--- config.mk ---
export PLATFORM = ihp-sg13g2
export DESIGN_NAME = mem_port_arbiter
export DESIGN_NICKNAME = d
export VERILOG_FILES = /design/src/rtl/mem_port_arbiter_pkg.sv /design/src/rtl/mem_port_arbiter_line_reg.sv /design/src/rtl/mem_port_arbiter.sv
export SDC_FILE = /design/constraint.sdc
export NUM_CORES = 1
export LEC_CHECK = 0
export BUFFER_PORTS_ARGS = -buffer_cell sg13g2_buf_2
export CORE_MARGIN = 25
export CORE_UTILIZATION = 46
export DETAILED_ROUTE_END_ITERATION = 10
export PLACE_DENSITY = 0.83
export SKIP_CTS_REPAIR_TIMING = 1
export SYNTH_ARGS = -nofsm -noshare
export SYNTH_HDL_FRONTEND = slang
export SYNTH_SLANG_ARGS = --single-unit
--- constraint.sdc ---
create_clock -name clk -period 1.8 [get_ports clk]
set_clock_uncertainty 0.2 [all_clocks]
set_input_delay 0.09 -clock clk [delete_from_list [all_inputs] [get_ports clk]]
set_output_delay 0.09 -clock clk [all_outputs]
set_load 0.05 [all_outputs]
--- src/rtl/mem_port_arbiter_pkg.sv ---
// mem_port_arbiter_pkg
// Shared types for the LC-3b memory-port arbiter: the cache line type, the
// arbiter FSM state encoding and the requester identity used for round-robin.
package mem_port_arbiter_pkg;

  typedef logic [127:0] lc3b_line;

  localparam int LC3B_LINE_BITS = $bits(lc3b_line);

  typedef enum logic [2:0] {
    IDLE    = 3'd0,
    SERVE_I = 3'd1,
    SERVE_D = 3'd2,
    RESP_I  = 3'd3,
    RESP_D  = 3'd4
  } arb_state_t;

  typedef enum logic {
    ICACHE = 1'b0,
    DCACHE = 1'b1
  } arb_src_t;

endpackage

--- src/rtl/mem_port_arbiter_line_reg.sv ---
// line_reg
// Load-enabled line-wide holding register with asynchronous active-low clear.
// Ports:
//   clk      in   rising-edge clock
//   reset_n  in   async active-low clear
//   load     in   capture d on the next rising edge
//   d        in   WIDTH-bit data in
//   q        out  WIDTH-bit registered data, held until the next load
module line_reg #(
  parameter int WIDTH = 128
) (
  input  logic             clk,
  input  logic             reset_n,
  input  logic             load,
  input  logic [WIDTH-1:0] d,
  output logic [WIDTH-1:0] q
);

  always_ff @(posedge clk or negedge reset_n) begin
    if (!reset_n) begin
      q <= '0;
    end else if (load) begin
      q <= d;
    end
  end

endmodule

--- src/rtl/mem_port_arbiter.sv ---
// mem_port_arbiter
// Shares the single physical-memory port between the icache miss path and the
// dcache miss/writeback path. One line transaction at a time, round-robin on ties,
// registered line data and a one-cycle resp back to the winning cache.
// Ports:
//   clk, reset_n                       clock, async active-low reset
//   i_read, i_address                  icache fill request (held until i_resp)
//   i_rdata, i_resp                    line and completion pulse to icache
//   d_read, d_write, d_address, d_wdata dcache fill / writeback request
//   d_rdata, d_resp                    line and completion pulse to dcache
//   pmem_read, pmem_write              registered physical-memory strobes
//   pmem_address, pmem_wdata           combinational from the granted side
//   pmem_rdata, pmem_resp              physical-memory read line and done
//
// state   | meaning
// --------+-----------------------------------------------------------
// IDLE    | no transaction; sample requests and grant one side
// SERVE_I | icache read in flight on pmem, wait for pmem_resp
// SERVE_D | dcache read or writeback in flight, wait for pmem_resp
// RESP_I  | one-cycle i_resp pulse, then back to IDLE
// RESP_D  | one-cycle d_resp pulse, then back to IDLE
module mem_port_arbiter
  import mem_port_arbiter_pkg::*;
#(
  parameter int ADDR_WIDTH = 16,
  parameter int LINE_WIDTH = LC3B_LINE_BITS
) (
  input  logic                  clk,
  input  logic                  reset_n,
  input  logic                  i_read,
  input  logic [ADDR_WIDTH-1:0] i_address,
  output logic [LINE_WIDTH-1:0] i_rdata,
  output logic                  i_resp,
  input  logic                  d_read,
  input  logic                  d_write,
  input  logic [ADDR_WIDTH-1:0] d_address,
  input  logic [LINE_WIDTH-1:0] d_wdata,
  output logic [LINE_WIDTH-1:0] d_rdata,
  output logic                  d_resp,
  output logic                  pmem_read,
  output logic                  pmem_write,
  output logic [ADDR_WIDTH-1:0] pmem_address,
  output logic [LINE_WIDTH-1:0] pmem_wdata,
  input  logic [LINE_WIDTH-1:0] pmem_rdata,
  input  logic                  pmem_resp
);

  arb_state_t state;
  arb_src_t   last_grant;
  logic       d_req;
  logic       grant_i;
  logic       grant_d;
  logic       load_i;
  logic       load_d;

  assign d_req = d_read | d_write;

  // Ties go to the side that did not win last; with last_grant reset to ICACHE
  // the dcache takes the first tie after reset.
  always_comb begin
    grant_i = 1'b0;
    grant_d = 1'b0;
    if (state == IDLE) begin
      if (i_read && d_req) begin
        grant_d = (last_grant == ICACHE);
        grant_i = (last_grant == DCACHE);
      end else begin
        grant_i = i_read;
        grant_d = d_req;
      end
    end
  end

  // Strobes are latched at grant and held until pmem_resp so that a requester
  // dropping mid-service cannot cut the pmem handshake short.
  always_ff @(posedge clk or negedge reset_n) begin
    if (!reset_n) begin
      state      <= IDLE;
      last_grant <= ICACHE;
      pmem_read  <= 1'b0;
      pmem_write <= 1'b0;
      i_resp     <= 1'b0;
      d_resp     <= 1'b0;
    end else begin
      i_resp <= 1'b0;
      d_resp <= 1'b0;
      case (state)
        IDLE: begin
          if (grant_i) begin
            state      <= SERVE_I;
            pmem_read  <= 1'b1;
            pmem_write <= 1'b0;
          end else if (grant_d) begin
            state      <= SERVE_D;
            pmem_write <= d_write;
            pmem_read  <= d_read & ~d_write;
          end
        end
        SERVE_I: begin
          if (pmem_resp) begin
            state      <= RESP_I;
            last_grant <= ICACHE;
            pmem_read  <= 1'b0;
            i_resp     <= 1'b1;
          end
        end
        SERVE_D: begin
          if (pmem_resp) begin
            state      <= RESP_D;
            last_grant <= DCACHE;
            pmem_read  <= 1'b0;
            pmem_write <= 1'b0;
            d_resp     <= 1'b1;
          end
        end
        RESP_I, RESP_D: begin
          state <= IDLE;
        end
        default: begin
          state      <= IDLE;
          pmem_read  <= 1'b0;
          pmem_write <= 1'b0;
        end
      endcase
    end
  end

  always_comb begin
    pmem_address = '0;
    pmem_wdata   = '0;
    if (state == SERVE_I) begin
      pmem_address = i_address;
    end else if (state == SERVE_D) begin
      pmem_address = d_address;
      pmem_wdata   = d_wdata;
    end
  end

  // Writebacks leave d_rdata untouched; pmem_read is the latched read-op flag.
  assign load_i = (state == SERVE_I) && pmem_resp;
  assign load_d = (state == SERVE_D) && pmem_resp && pmem_read;

  line_reg #(.WIDTH(LINE_WIDTH)) u_i_line (
    .clk     (clk),
    .reset_n (reset_n),
    .load    (load_i),
    .d       (pmem_rdata),
    .q       (i_rdata)
  );

  line_reg #(.WIDTH(LINE_WIDTH)) u_d_line (
    .clk     (clk),
    .reset_n (reset_n),
    .load    (load_d),
    .d       (pmem_rdata),
    .q       (d_rdata)
  );

endmodule

# After elaboration in Yosys (flattened, before gate mapping)

Cells that the tools add are included.

Logic and storage cells: 60
Output and inout bits: 404
Bits in registers: 264
Input bits: 294

Equal/unequal tests: 8
Muxes and demuxes: 25
Bitwise gates (word level): 6
Reduce and logical (&&, ||, !) cells: 13

Operators by type and width:

| operator             | count |
|---|---|
| $mux W128            | 2 |
| $mux W16             | 2 |
| $mux W1              | 13 |
| $mux W3              | 4 |
| $reduce_and A3 Y1    | 4 |
| $pmux W3 S3          | 1 |
| $eq A3 B2 Y1 const B | 2 |
| $pmux W1 S3          | 2 |
| $logic_and A1 B1 Y1  | 4 |
| $ne A2 B2 Y1 const B | 2 |
| $not A1 Y1           | 4 |
| $reduce_or A2 Y1     | 2 |
| $eq A3 B1 Y1 const B | 1 |
| $eq A3 B3 Y1 const B | 1 |
| $logic_not A3 Y1     | 1 |
| $ne A3 B3 Y1 const B | 1 |
| $reduce_or A3 Y1     | 1 |
| $ne A2 B1 Y1 const B | 1 |
| $pmux W1 S2          | 1 |
| $reduce_bool A2 Y1   | 1 |
| $and A1 B1 Y1        | 1 |
| $or A1 B1 Y1         | 1 |

# Depth between registers and ports, before layout

Gate-level depths: netlist of the first run.

Depth in word-level cells: 7
Mapped depth: 10
Depth with buffers taken out: 5

# Hierarchy

A second synthesis of the first run with hierarchy kept.

Cell total of the unflattened synthesis: 764
Area total of the unflattened synthesis: 20913.9 um^2

By module, submodules not included:

| module           | cells each | times used | sequential area each (um^2) | area each (um^2) |
|---|---|---|---|---|
| line_reg         | 270        | 2          | 6270.6                      | 9206.3 |
| mem_port_arbiter | 224        | 1          | 391.9                       | 2501.3 |

# Worst setup path before layout of the first run

No wires, ideal clock.

Kind: reg2reg
Start: register pmem_read
End: register u_d_line.q[107]
Cell stages (with the launch flop): 7
Path slack: 0.466 ns
Setup time: 0.121 ns
Arrival time: 1.013 ns
Cell sequence: dfrbpq_1 -> nor2b_1 -> nand4_1 -> buf_1 -> buf_4 -> buf_4 -> mux2_1

Longest elaborated chain between the ends: 1

Ends and longest elaborated chain:

| element                | line                            | RTL |
|---|---|---|
| start, declared        | mem_port_arbiter.sv:40          | `output logic pmem_read,` |
| start signal, assigned | mem_port_arbiter.sv:96          | `pmem_read <= d_read & ~d_write;` |
| $logic_and A1 B1 Y1    | mem_port_arbiter.sv:141         | `assign load_d = (state == SERVE_D) && pmem_resp && pmem_read;` |
| end signal, assigned   | mem_port_arbiter_line_reg.sv:21 | `q <= '0;` |
| end signal, assigned   | mem_port_arbiter_line_reg.sv:23 | `q <= d;` |
| end, declared          | mem_port_arbiter_line_reg.sv:16 | `output logic [WIDTH-1:0] q` |

Every way passes these cells.
A chain may end at the register's enable or synchronous reset.

# Final worst setup path of the first run

Start: input i_read
End: register pmem_read

Longest elaborated chain between the ends: 5
Elaborated cells between the ends (all ways): 9
Those cells by class: eq/ne (1); mux (6); reduce/logical (2)

Ends and longest elaborated chain:

| element                                                           | line                   | RTL |
|---|---|---|
| start, declared                                                   | mem_port_arbiter.sv:30 | `input logic i_read,` |
| $logic_and A1 B1 Y1                                               | mem_port_arbiter.sv:64 | `if (i_read && d_req) begin` |
| $mux W1                                                           | mem_port_arbiter.sv:64 |  |
| $mux W1                                                           | mem_port_arbiter.sv:63 | `if (state == IDLE) begin` |
| $ne A3 B3 Y1 (no line) / $mux W1 (equally long branches)          | -                      |  |
| $reduce_and A3 Y1 (no line) / $pmux W1 S3 (equally long branches) | -                      |  |

Several ways; a longest one is shown, not always the timed one.

==> report_table.html, run 1 <==
<table>
<tr><th>Metric</th><th>Value</th></tr>
<tr><th colspan="2">Route</th></tr>
<tr><td>DRC violation total after the first TritonRoute iteration</td><td>approximately 840</td></tr>
<tr><td>Routed Antenna Nets</td><td>0</td></tr>
<tr><td>Wire length after detailed routing</td><td>about 77000 um</td></tr>
<tr><td>Routed vias</td><td>10500</td></tr>
<tr><td>DR DRC count</td><td>0</td></tr>
<tr><td>Wire length per cell</td><td>about 45 um</td></tr>
<tr><td>Via-to-Cell Ratio</td><td>just over 6</td></tr>
<tr><td>Initial DRT Pass Iterations</td><td>5</td></tr>
<tr><th colspan="2">Floorplan</th></tr>
<tr><td>Standard-cell row count</td><td>55</td></tr>
<tr><td>Die area</td><td>between 60000 and 70000 sq um</td></tr>
<tr><td>Io pins</td><td>approximately 700</td></tr>
<tr><td>Tap cells</td><td>0</td></tr>
<tr><td>Die Y</td><td>260 um</td></tr>
<tr><td>Die width</td><td>approximately 260 um</td></tr>
<tr><td>Area of the core</td><td>roughly 43000 sq um</td></tr>
<tr><td>Starting utilization of the core area</td><td>0.465</td></tr>
<tr><th colspan="2">Power and ir drop</th></tr>
<tr><td>Power per unit of standard cell area</td><td>around 1100 nW/um^2</td></tr>
<tr><td>Largest vdd supply drop</td><td>around 0.035 V</td></tr>
<tr><td>Total leakage power</td><td>about 1.1 uW</td></tr>
<tr><th colspan="2">Critical path</th></tr>
<tr><td>Setup CP Type</td><td>input pin to register</td></tr>
<tr><td>Master of the slowest instance on the critical path</td><td>dlygate4sd3_1</td></tr>
<tr><td>Worst setup EP type</td><td>register</td></tr>
<tr><td>List of cells traversed by the critical path</td><td>dlygate4sd3_1 -&gt; buf_2 -&gt; or2_1 -&gt; nand3_1 -&gt; a21o_1 -&gt; dlygate4sd3_1 -&gt; nand3_1 -&gt; dlygate4sd3_1</td></tr>
<tr><td>Data required time of the worst path</td><td>1780 ps</td></tr>
<tr><td>Nature of the critical path startpoint</td><td>input pin</td></tr>
<tr><td>Worst Path Max Fanout</td><td>5</td></tr>
<tr><td>Arrival time of the worst setup path</td><td>roughly 1700 ps</td></tr>
<tr><td>Critical path's most frequent cell</td><td>dlygate4sd3_1</td></tr>
<tr><td>Delay of the slowest critical-path stage</td><td>roughly 380 ps</td></tr>
<tr><th colspan="2">Clock tree</th></tr>
<tr><td>Clock buffers created by TritonCTS</td><td>42</td></tr>
<tr><td>CTS tree</td><td>done</td></tr>
<tr><td>Worst-skew pair later-pin latency</td><td>roughly 290 ps</td></tr>
<tr><td>Clock transition at path regs</td><td>approximately 30 ps</td></tr>
<tr><td>Cell chosen for the clock root</td><td>buf_8</td></tr>
<tr><td>Count of H-tree levels built during CTS</td><td>3</td></tr>
<tr><td>Maximum clock insertion buffer count</td><td>3</td></tr>
<tr><td>Number of sinks handled by clock tree synthesis</td><td>~260</td></tr>
<tr><th colspan="2">Timing</th></tr>
<tr><td>Slew @ Worst Pin</td><td>~290 ps</td></tr>
<tr><td>Post-layout min period</td><td>approximately 1700 ps</td></tr>
<tr><td>Unrepaired setup endpoints after global routing</td><td>no</td></tr>
<tr><td>Final setup violation count</td><td>0</td></tr>
<tr><td>Hold Fails Final Rpt</td><td>0</td></tr>
<tr><td>Final setup margin</td><td>~81 ps</td></tr>
<tr><td>Final clock period utilization by the worst path</td><td>0.955</td></tr>
<tr><td>Slew margin rel.</td><td>0.885</td></tr>
<tr><td>Max-fanout violation count</td><td>0</td></tr>
<tr><td>Peak clock frequency supported by timing</td><td>about 580 MHz</td></tr>
<tr><td>Final slew viol count</td><td>0</td></tr>
<tr><td>Accumulated negative setup slack</td><td>0 ps</td></tr>
<tr><th colspan="2">Synthesis</th></tr>
<tr><td>Number of library cell types mapped by synthesis</td><td>24</td></tr>
<tr><td>Top area cells in the synthesized netlist</td><td>dfrbpq_1 (64%), mux2_1 (23%), and2_1 (6.0%), buf_4 (1.4%), buf_8 (1.2%)</td></tr>
<tr><td>Count of state elements after synthesis</td><td>roughly 260</td></tr>
<tr><td>Largest area contributor in the netlist</td><td>dfrbpq_1</td></tr>
<tr><td>Area share of the largest cell type after synthesis</td><td>0.640</td></tr>
<tr><td>Post-synthesis sequential area ratio</td><td>0.640</td></tr>
<tr><td>Mapped cell area</td><td>20200 sq um</td></tr>
<tr><td>Average size of a mapped cell</td><td>between 20 and 30 sq um</td></tr>
<tr><td>Number of nets in the synthesized netlist</td><td>around 1100</td></tr>
<tr><td>Number of standard cells after synthesis</td><td>769</td></tr>
<tr><td>Synthesis warning total</td><td>1</td></tr>
<tr><th colspan="2">GRT</th></tr>
<tr><td>Wire length of the first global-routing pass</td><td>94100 um</td></tr>
<tr><td>Antenna violations before repair</td><td>0</td></tr>
<tr><td>Via count of the first global-routing pass</td><td>a little under 10000</td></tr>
<tr><td>Aggregate global-route resource usage</td><td>0.129</td></tr>
<tr><td>Maximum number of pins on one net before global-route repair</td><td>9</td></tr>
<tr><td>GRT Residual Overflow</td><td>0</td></tr>
<tr><th colspan="2">Placement</th></tr>
<tr><td>DP Worst Slack</td><td>just under 200 ps</td></tr>
<tr><td>Routability congestion estimate from global placement</td><td>between 0.7 and 0.8</td></tr>
<tr><td>Buffers added on ports</td><td>between 600 and 700</td></tr>
<tr><td>HPWL after detailed placement</td><td>~59000 um</td></tr>
<tr><th colspan="2">Layout</th></tr>
<tr><td>Share of post-route cells with drive strength above 1</td><td>0.459</td></tr>
<tr><td>Count of fill cells added during filler insertion</td><td>roughly 1600</td></tr>
<tr><td>Final layout net count</td><td>2022</td></tr>
<tr><td>Synth-to-layout area growth</td><td>53.8%</td></tr>
<tr><td>Number of antenna diodes</td><td>0</td></tr>
<tr><td>Area of all sequential standard cells</td><td>around 13000 sq um</td></tr>
<tr><td>Combined area of the multi-input logic cells</td><td>~6300 sq um</td></tr>
<tr><th colspan="2">Run</th></tr>
<tr><td>Max-Cap Viols</td><td>0</td></tr>
<tr><th colspan="2">Outcome</th></tr>
<tr><td>Run status</td><td>complete, no violations</td></tr>
<tr><th colspan="2">Worst hold path</th></tr>
<tr><td>Worst Hold Class</td><td>input pin to asynchronous set/reset pin</td></tr>
</table>
## path summary, 6_finish.rpt
kind,startpoint,cells after the start,slack [ps],to
setup reg to reg,state[2],6,90,pmem_read
hold / removal,reset_n,2,7,u_i_line.q[126]
min in group clk,pmem_write,2,110,pmem_write
setup / recovery,i_read,8,80,pmem_read
max in group asynchronous,reset_n,4,800,u_d_line.q[26]
hold reg to reg,pmem_write,2,110,pmem_write
## Yosys cell counts (all sizes together)
cell	instances
dfrbpq	264
nor3	4
mux2	257
nor2	2
nand2	4
nand3	4
nand2b	2
or2	1
nand4	2
a22oi	17
a21o	2
and2	133
nor2b	1
o21ai	3
buf	51
a21oi	2
inv	20
## state kept, by name, summed over array words and instances, names as in the netlist
register / flops
last_grant: 1
u_d_line.q: 128
u_i_line.q: 128
pmem_read: 1
i_resp: 1
state: 3
pmem_write: 1
d_resp: 1
## worst max-delay path, delay by kind of cell
kind	cells	cell delay (ps)
simple gates	3	260
compound gates	1	140
buf+inv	4	1200
## final cells by class
cell class | count | share of cell area
multi-input cells | 434 | 0.203
inverters | 20 | 0.00450
repair buffers | 966 | 0.311
flip-flops and latches | 264 | 0.416
clock buffers | 49 | 0.0653
## cell usage in the layout (no fill, tap or decap)
cell and count:
buf_2 731, dfrbpq_1 263, mux2_1 257, dlygate4sd3_1 134, and2_1 133, buf_1 90, buf_16 40, inv_1 18
a22oi_1 17, buf_8 11, buf_4 9, nor3_1 4, nand3_1 4, nand2_1 3, o21ai_1 3, nand4_1 2
a21oi_1 2, a21o_1 2, nand2b_1 2, inv_2 1, nor2_2 1, nand2_2 1, inv_16 1, nor2b_1 1
or2_1 1, nor2_1 1, dfrbpq_2 1
## cell families after synthesis
family                 synth area share
and+or+nand+nor                  0.0687
buffers and inverters            0.0473
AOI/OAI and AO/OA                0.0126
muxes                             0.231
DFF                               0.640
## layer usage
layer / track usage / wire, um / part of all wire / up-vias
Metal5: 0 / 43 / 0.00056 / -
Metal4: 0.00316 / 3330 / 0.043 / 7
Metal1: - / - / - / 4782
Metal2: 0.303 / 38700 / 0.50 / 5251
Metal3: 0.218 / 35200 / 0.46 / 441
## stage by stage
step | hold WS [ps] | total power, uW | area (sq um) | std cells | utilization
after floorplan | -13.0 | 22100 | 20200 | 769 | -
after global placement | 87.0 | 26400 | 26800 | 1550 | 0.617
after detailed placement | 90.1 | 26700 | 26800 | 1550 | 0.617
after CTS | -228 | 32100 | 28800 | 1599 | 0.664
after global routing | 11.6 | 33600 | 31100 | 1733 | 0.715
final | 7.19 | 32800 | 31100 | 1733 | 0.715
## power by group
group	switching [uW]	internal [uW]
clock	1840	3580
combinational	9680	4610
sequential	1200	11900
total	12700	20100
Note: power is estimated with default switching activity, not from simulation.
==> run 2: changes to the inputs <==
--- a/config.mk
+++ b/config.mk
@@ -10,6 +10,7 @@
 export CORE_UTILIZATION = 46
 export DETAILED_ROUTE_END_ITERATION = 10
 export PLACE_DENSITY = 0.83
+export RECOVER_POWER = 50
 export SKIP_CTS_REPAIR_TIMING = 1
 export SYNTH_ARGS = -nofsm -noshare
 export SYNTH_HDL_FRONTEND = slang
==> report_table.html, run 2 (same netlist as run 1, synthesis figures left out) <==
<table>
<tr><th>Metric</th><th>Value</th></tr>
<tr><th colspan="2">Layout</th></tr>
<tr><td>Final layout net count</td><td>2022 (unchanged)</td></tr>
<tr><td>Synth-to-layout area growth</td><td>51.8% (was 53.8%)</td></tr>
<tr><td>Commonest non-fill, non-tap cells in the layout</td><td>buf_2 (518), buf_1 (305), dfrbpq_1 (263), mux2_1 (257), dlygate4sd3_1 (134) (was buf_2 (731), dfrbpq_1 (263), mux2_1 (257), dlygate4sd3_1 (134), and2_1 (133))</td></tr>
<tr><td>Fin util</td><td>0.706 (was 0.715)</td></tr>
<tr><td>Biggest registers after layout</td><td>u_d_line.q x128, u_i_line.q x128, state x3 (unchanged)</td></tr>
<tr><td>Most frequent standard cell in the layout excluding fill and tap cells</td><td>buf_2 (unchanged)</td></tr>
<tr><td>Share of post-route cells with drive strength above 1</td><td>0.335 (was 0.459)</td></tr>
<tr><td>Number of antenna diodes</td><td>0 (unchanged)</td></tr>
<tr><td>Post-route design area</td><td>30600 sq um (was 31100 sq um)</td></tr>
<tr><th colspan="2">Critical path</th></tr>
<tr><td>Critical path's top delay family</td><td>buffers and inverters (unchanged)</td></tr>
<tr><td>Critical register-to-register path startpoint</td><td>state[2] (unchanged)</td></tr>
<tr><td>Delay of the slowest critical-path stage</td><td>380 ps (about the same)</td></tr>
<tr><td>Worst Path Max Fanout</td><td>5 (unchanged)</td></tr>
<tr><td>Critical path's most frequent cell</td><td>dlygate4sd3_1 (unchanged)</td></tr>
<tr><td>Master of the slowest instance on the critical path</td><td>dlygate4sd3_1 (unchanged)</td></tr>
<tr><td>Worst setup EP type</td><td>register (unchanged)</td></tr>
<tr><td>Number of buffers and inverters on the critical path</td><td>4 (unchanged)</td></tr>
<tr><td>Arrival time of the worst setup path</td><td>1700 ps (about the same)</td></tr>
<tr><td>Endpoint of the most critical register-to-register path</td><td>pmem_read (unchanged)</td></tr>
<tr><td>Setup CP Type</td><td>input pin to register (unchanged)</td></tr>
<tr><td>List of cells traversed by the critical path</td><td>dlygate4sd3_1 -&gt; buf_2 -&gt; or2_1 -&gt; nand3_1 -&gt; a21o_1 -&gt; dlygate4sd3_1 -&gt; nand3_1 -&gt; dlygate4sd3_1 (unchanged)</td></tr>
<tr><td>Data required time of the worst path</td><td>1780 ps (about the same)</td></tr>
<tr><td>Nature of the critical path startpoint</td><td>input pin (unchanged)</td></tr>
<tr><td>Worst Reg2Reg Path Length in Cells</td><td>6 (unchanged)</td></tr>
<tr><td>Setup slack of the worst register-to-register path</td><td>80 ps (was 90 ps)</td></tr>
<tr><th colspan="2">Worst hold path</th></tr>
<tr><td>Cells on Worst Hold Path</td><td>2</td></tr>
<tr><td>Worst Hold Class</td><td>register to register (was input pin to asynchronous set/reset pin)</td></tr>
<tr><td>Worst hold endpoint</td><td>pmem_write</td></tr>
<tr><td>Hold Crit Start</td><td>pmem_write</td></tr>
<tr><th colspan="2">Clock tree</th></tr>
<tr><td>Maximum clock insertion buffer count</td><td>3 (unchanged)</td></tr>
<tr><td>Count of H-tree levels built during CTS</td><td>3 (unchanged)</td></tr>
<tr><td>Number of sinks handled by clock tree synthesis</td><td>264 (unchanged)</td></tr>
<tr><td>Clock transition at path regs</td><td>30 ps (about the same)</td></tr>
<tr><td>Worst-skew pair later-pin latency</td><td>300 ps (was 290 ps)</td></tr>
<tr><td>Clock buffers created by TritonCTS</td><td>42 (unchanged)</td></tr>
<tr><td>Cell chosen for the clock root</td><td>buf_8 (unchanged)</td></tr>
<tr><td>CTS tree</td><td>done (unchanged)</td></tr>
<tr><th colspan="2">GRT</th></tr>
<tr><td>Maximum number of pins on one net before global-route repair</td><td>9 (unchanged)</td></tr>
<tr><td>Wire length of the first global-routing pass</td><td>94100 um (unchanged)</td></tr>
<tr><td>Aggregate global-route resource usage</td><td>0.129 (unchanged)</td></tr>
<tr><td>Antenna violations before repair</td><td>0 (unchanged)</td></tr>
<tr><td>Via count of the first global-routing pass</td><td>9751 (unchanged)</td></tr>
<tr><td>GRT Residual Overflow</td><td>0 (unchanged)</td></tr>
<tr><th colspan="2">Floorplan</th></tr>
<tr><td>Tap cells</td><td>0 (unchanged)</td></tr>
<tr><td>Die area</td><td>67400 sq um (unchanged)</td></tr>
<tr><td>Die Y</td><td>260 um (unchanged)</td></tr>
<tr><td>Die width</td><td>260 um (unchanged)</td></tr>
<tr><td>Io pins</td><td>698 (unchanged)</td></tr>
<tr><td>Standard-cell row count</td><td>55 (unchanged)</td></tr>
<tr><td>Starting utilization of the core area</td><td>0.465 (unchanged)</td></tr>
<tr><td>Area of the core</td><td>43400 sq um (unchanged)</td></tr>
<tr><th colspan="2">Timing</th></tr>
<tr><td>Slew @ Worst Pin</td><td>301 ps (was 289 ps)</td></tr>
<tr><td>Unrepaired setup endpoints after global routing</td><td>no (unchanged)</td></tr>
<tr><td>Max-fanout violation count</td><td>0 (unchanged)</td></tr>
<tr><td>Final slew viol count</td><td>0 (unchanged)</td></tr>
<tr><td>Final setup violation count</td><td>0 (unchanged)</td></tr>
<tr><td>Final clock period utilization by the worst path</td><td>0.956 (was 0.955)</td></tr>
<tr><td>Slew margin rel.</td><td>0.880 (was 0.885)</td></tr>
<tr><td>Accumulated negative setup slack</td><td>0 ps (unchanged)</td></tr>
<tr><td>Hold Fails Final Rpt</td><td>0 (unchanged)</td></tr>
<tr><td>Peak clock frequency supported by timing</td><td>581 MHz (was 582 MHz)</td></tr>
<tr><td>Post-layout min period</td><td>1720 ps (about the same)</td></tr>
<tr><th colspan="2">Route</th></tr>
<tr><td>Wire length per cell</td><td>44.4 um (was 44.6 um)</td></tr>
<tr><td>Initial DRT Pass Iterations</td><td>4 (was 5)</td></tr>
<tr><td>Via-to-Cell Ratio</td><td>6.08 (was 6.05)</td></tr>
<tr><td>Routed vias</td><td>10500 (about the same)</td></tr>
<tr><td>DRC violation total after the first TritonRoute iteration</td><td>965 (was 839)</td></tr>
<tr><td>Routed Antenna Nets</td><td>0 (unchanged)</td></tr>
<tr><td>DR DRC count</td><td>0 (unchanged)</td></tr>
<tr><td>Wire length after detailed routing</td><td>76900 um (was 77300 um)</td></tr>
<tr><th colspan="2">Placement</th></tr>
<tr><td>HPWL after detailed placement</td><td>58900 um (unchanged)</td></tr>
<tr><td>Buffers added on ports</td><td>697 (unchanged)</td></tr>
<tr><td>Placed Instance Area</td><td>26800 sq um (unchanged)</td></tr>
<tr><td>Routability congestion estimate from global placement</td><td>0.719 (unchanged)</td></tr>
<tr><th colspan="2">Outcome</th></tr>
<tr><td>Run status</td><td>complete, no violations (unchanged)</td></tr>
<tr><th colspan="2">Power and ir drop</th></tr>
<tr><td>Largest vdd supply drop</td><td>0.0354 V (about the same)</td></tr>
<tr><td>Total leakage power</td><td>1.12 uW (was 1.13 uW)</td></tr>
<tr><td>Total power after layout</td><td>32300 uW (was 32800 uW)</td></tr>
<tr><td>Power per unit of standard cell area</td><td>1050 nW/um^2 (was 1060 nW/um^2)</td></tr>
<tr><th colspan="2">Run</th></tr>
<tr><td>Max-Cap Viols</td><td>0 (unchanged)</td></tr>
</table>
-- run 2: cell count changes in the layout (fill, tap and decap cells not counted) --
cell / delta
buf_1: +215
buf_8: -1
buf_2: -213
buf_4: -1
-- run 2: worst reg2reg max path: cells and delay by family, from the launching register on --
family	cells	stage delay [ps]
buffers and inverters	2	740
AO/OA/AOI/OAI	1	150
flip-flops	1	220
AND/OR/NAND/NOR	3	290
-- run 2: cell type report --
class / instances / area, sq um
Clock buffer: 49 / 2030
Fill cell: 1761 / 12800
Inverter: 20 / 140
Multi-Input combinational cell: 434 / 6310
Sequential cell: 264 / 12900
Timing Repair Buffer: 966 / 9240
-- run 2: power breakdown --
part,switching (uW),internal [uW]
logic,9670,4110
clock network,1840,3580
registers,1170,11900
total,12700,19600
-- run 2: worst max-delay path by stage --
| stage | startpoint | endpoint | slack (ps) | cells after the start |
|---|---|---|---|---|
| after floorplan | pmem_read | u_d_line.q[107] | 470 | 6 |
| after global placement | state[1] | u_i_line.q[21] | 260 | 7 |
| after detailed placement | state[1] | u_i_line.q[4] | 200 | 7 |
| after CTS | state[1] | pmem_wdata[127] | -60 | 7 |
| after global routing | state[2] | pmem_address[2] | 10 | 7 |
| final | i_read | pmem_read | 80 | 8 |
-- run 2: metrics by stage --
step	worst slack [ps]	hold WS, ps	cells
CTS	-63.8	-228	1599
detailed placement	197	90.1	1550
global placement	260	87.0	1550
global route	11.1	123	1733
finish	79.2	111	1733
floorplan	466	-13.0	769
-- run 2: routing by layer --
metal   routed length [um]  vias to the layer above  track usage
Metal1                   -                     4775            -
Metal2               38500                     5325        0.303
Metal3               35200                      429        0.218
Metal4                3240                        4      0.00316
Metal5                  26                        -            0
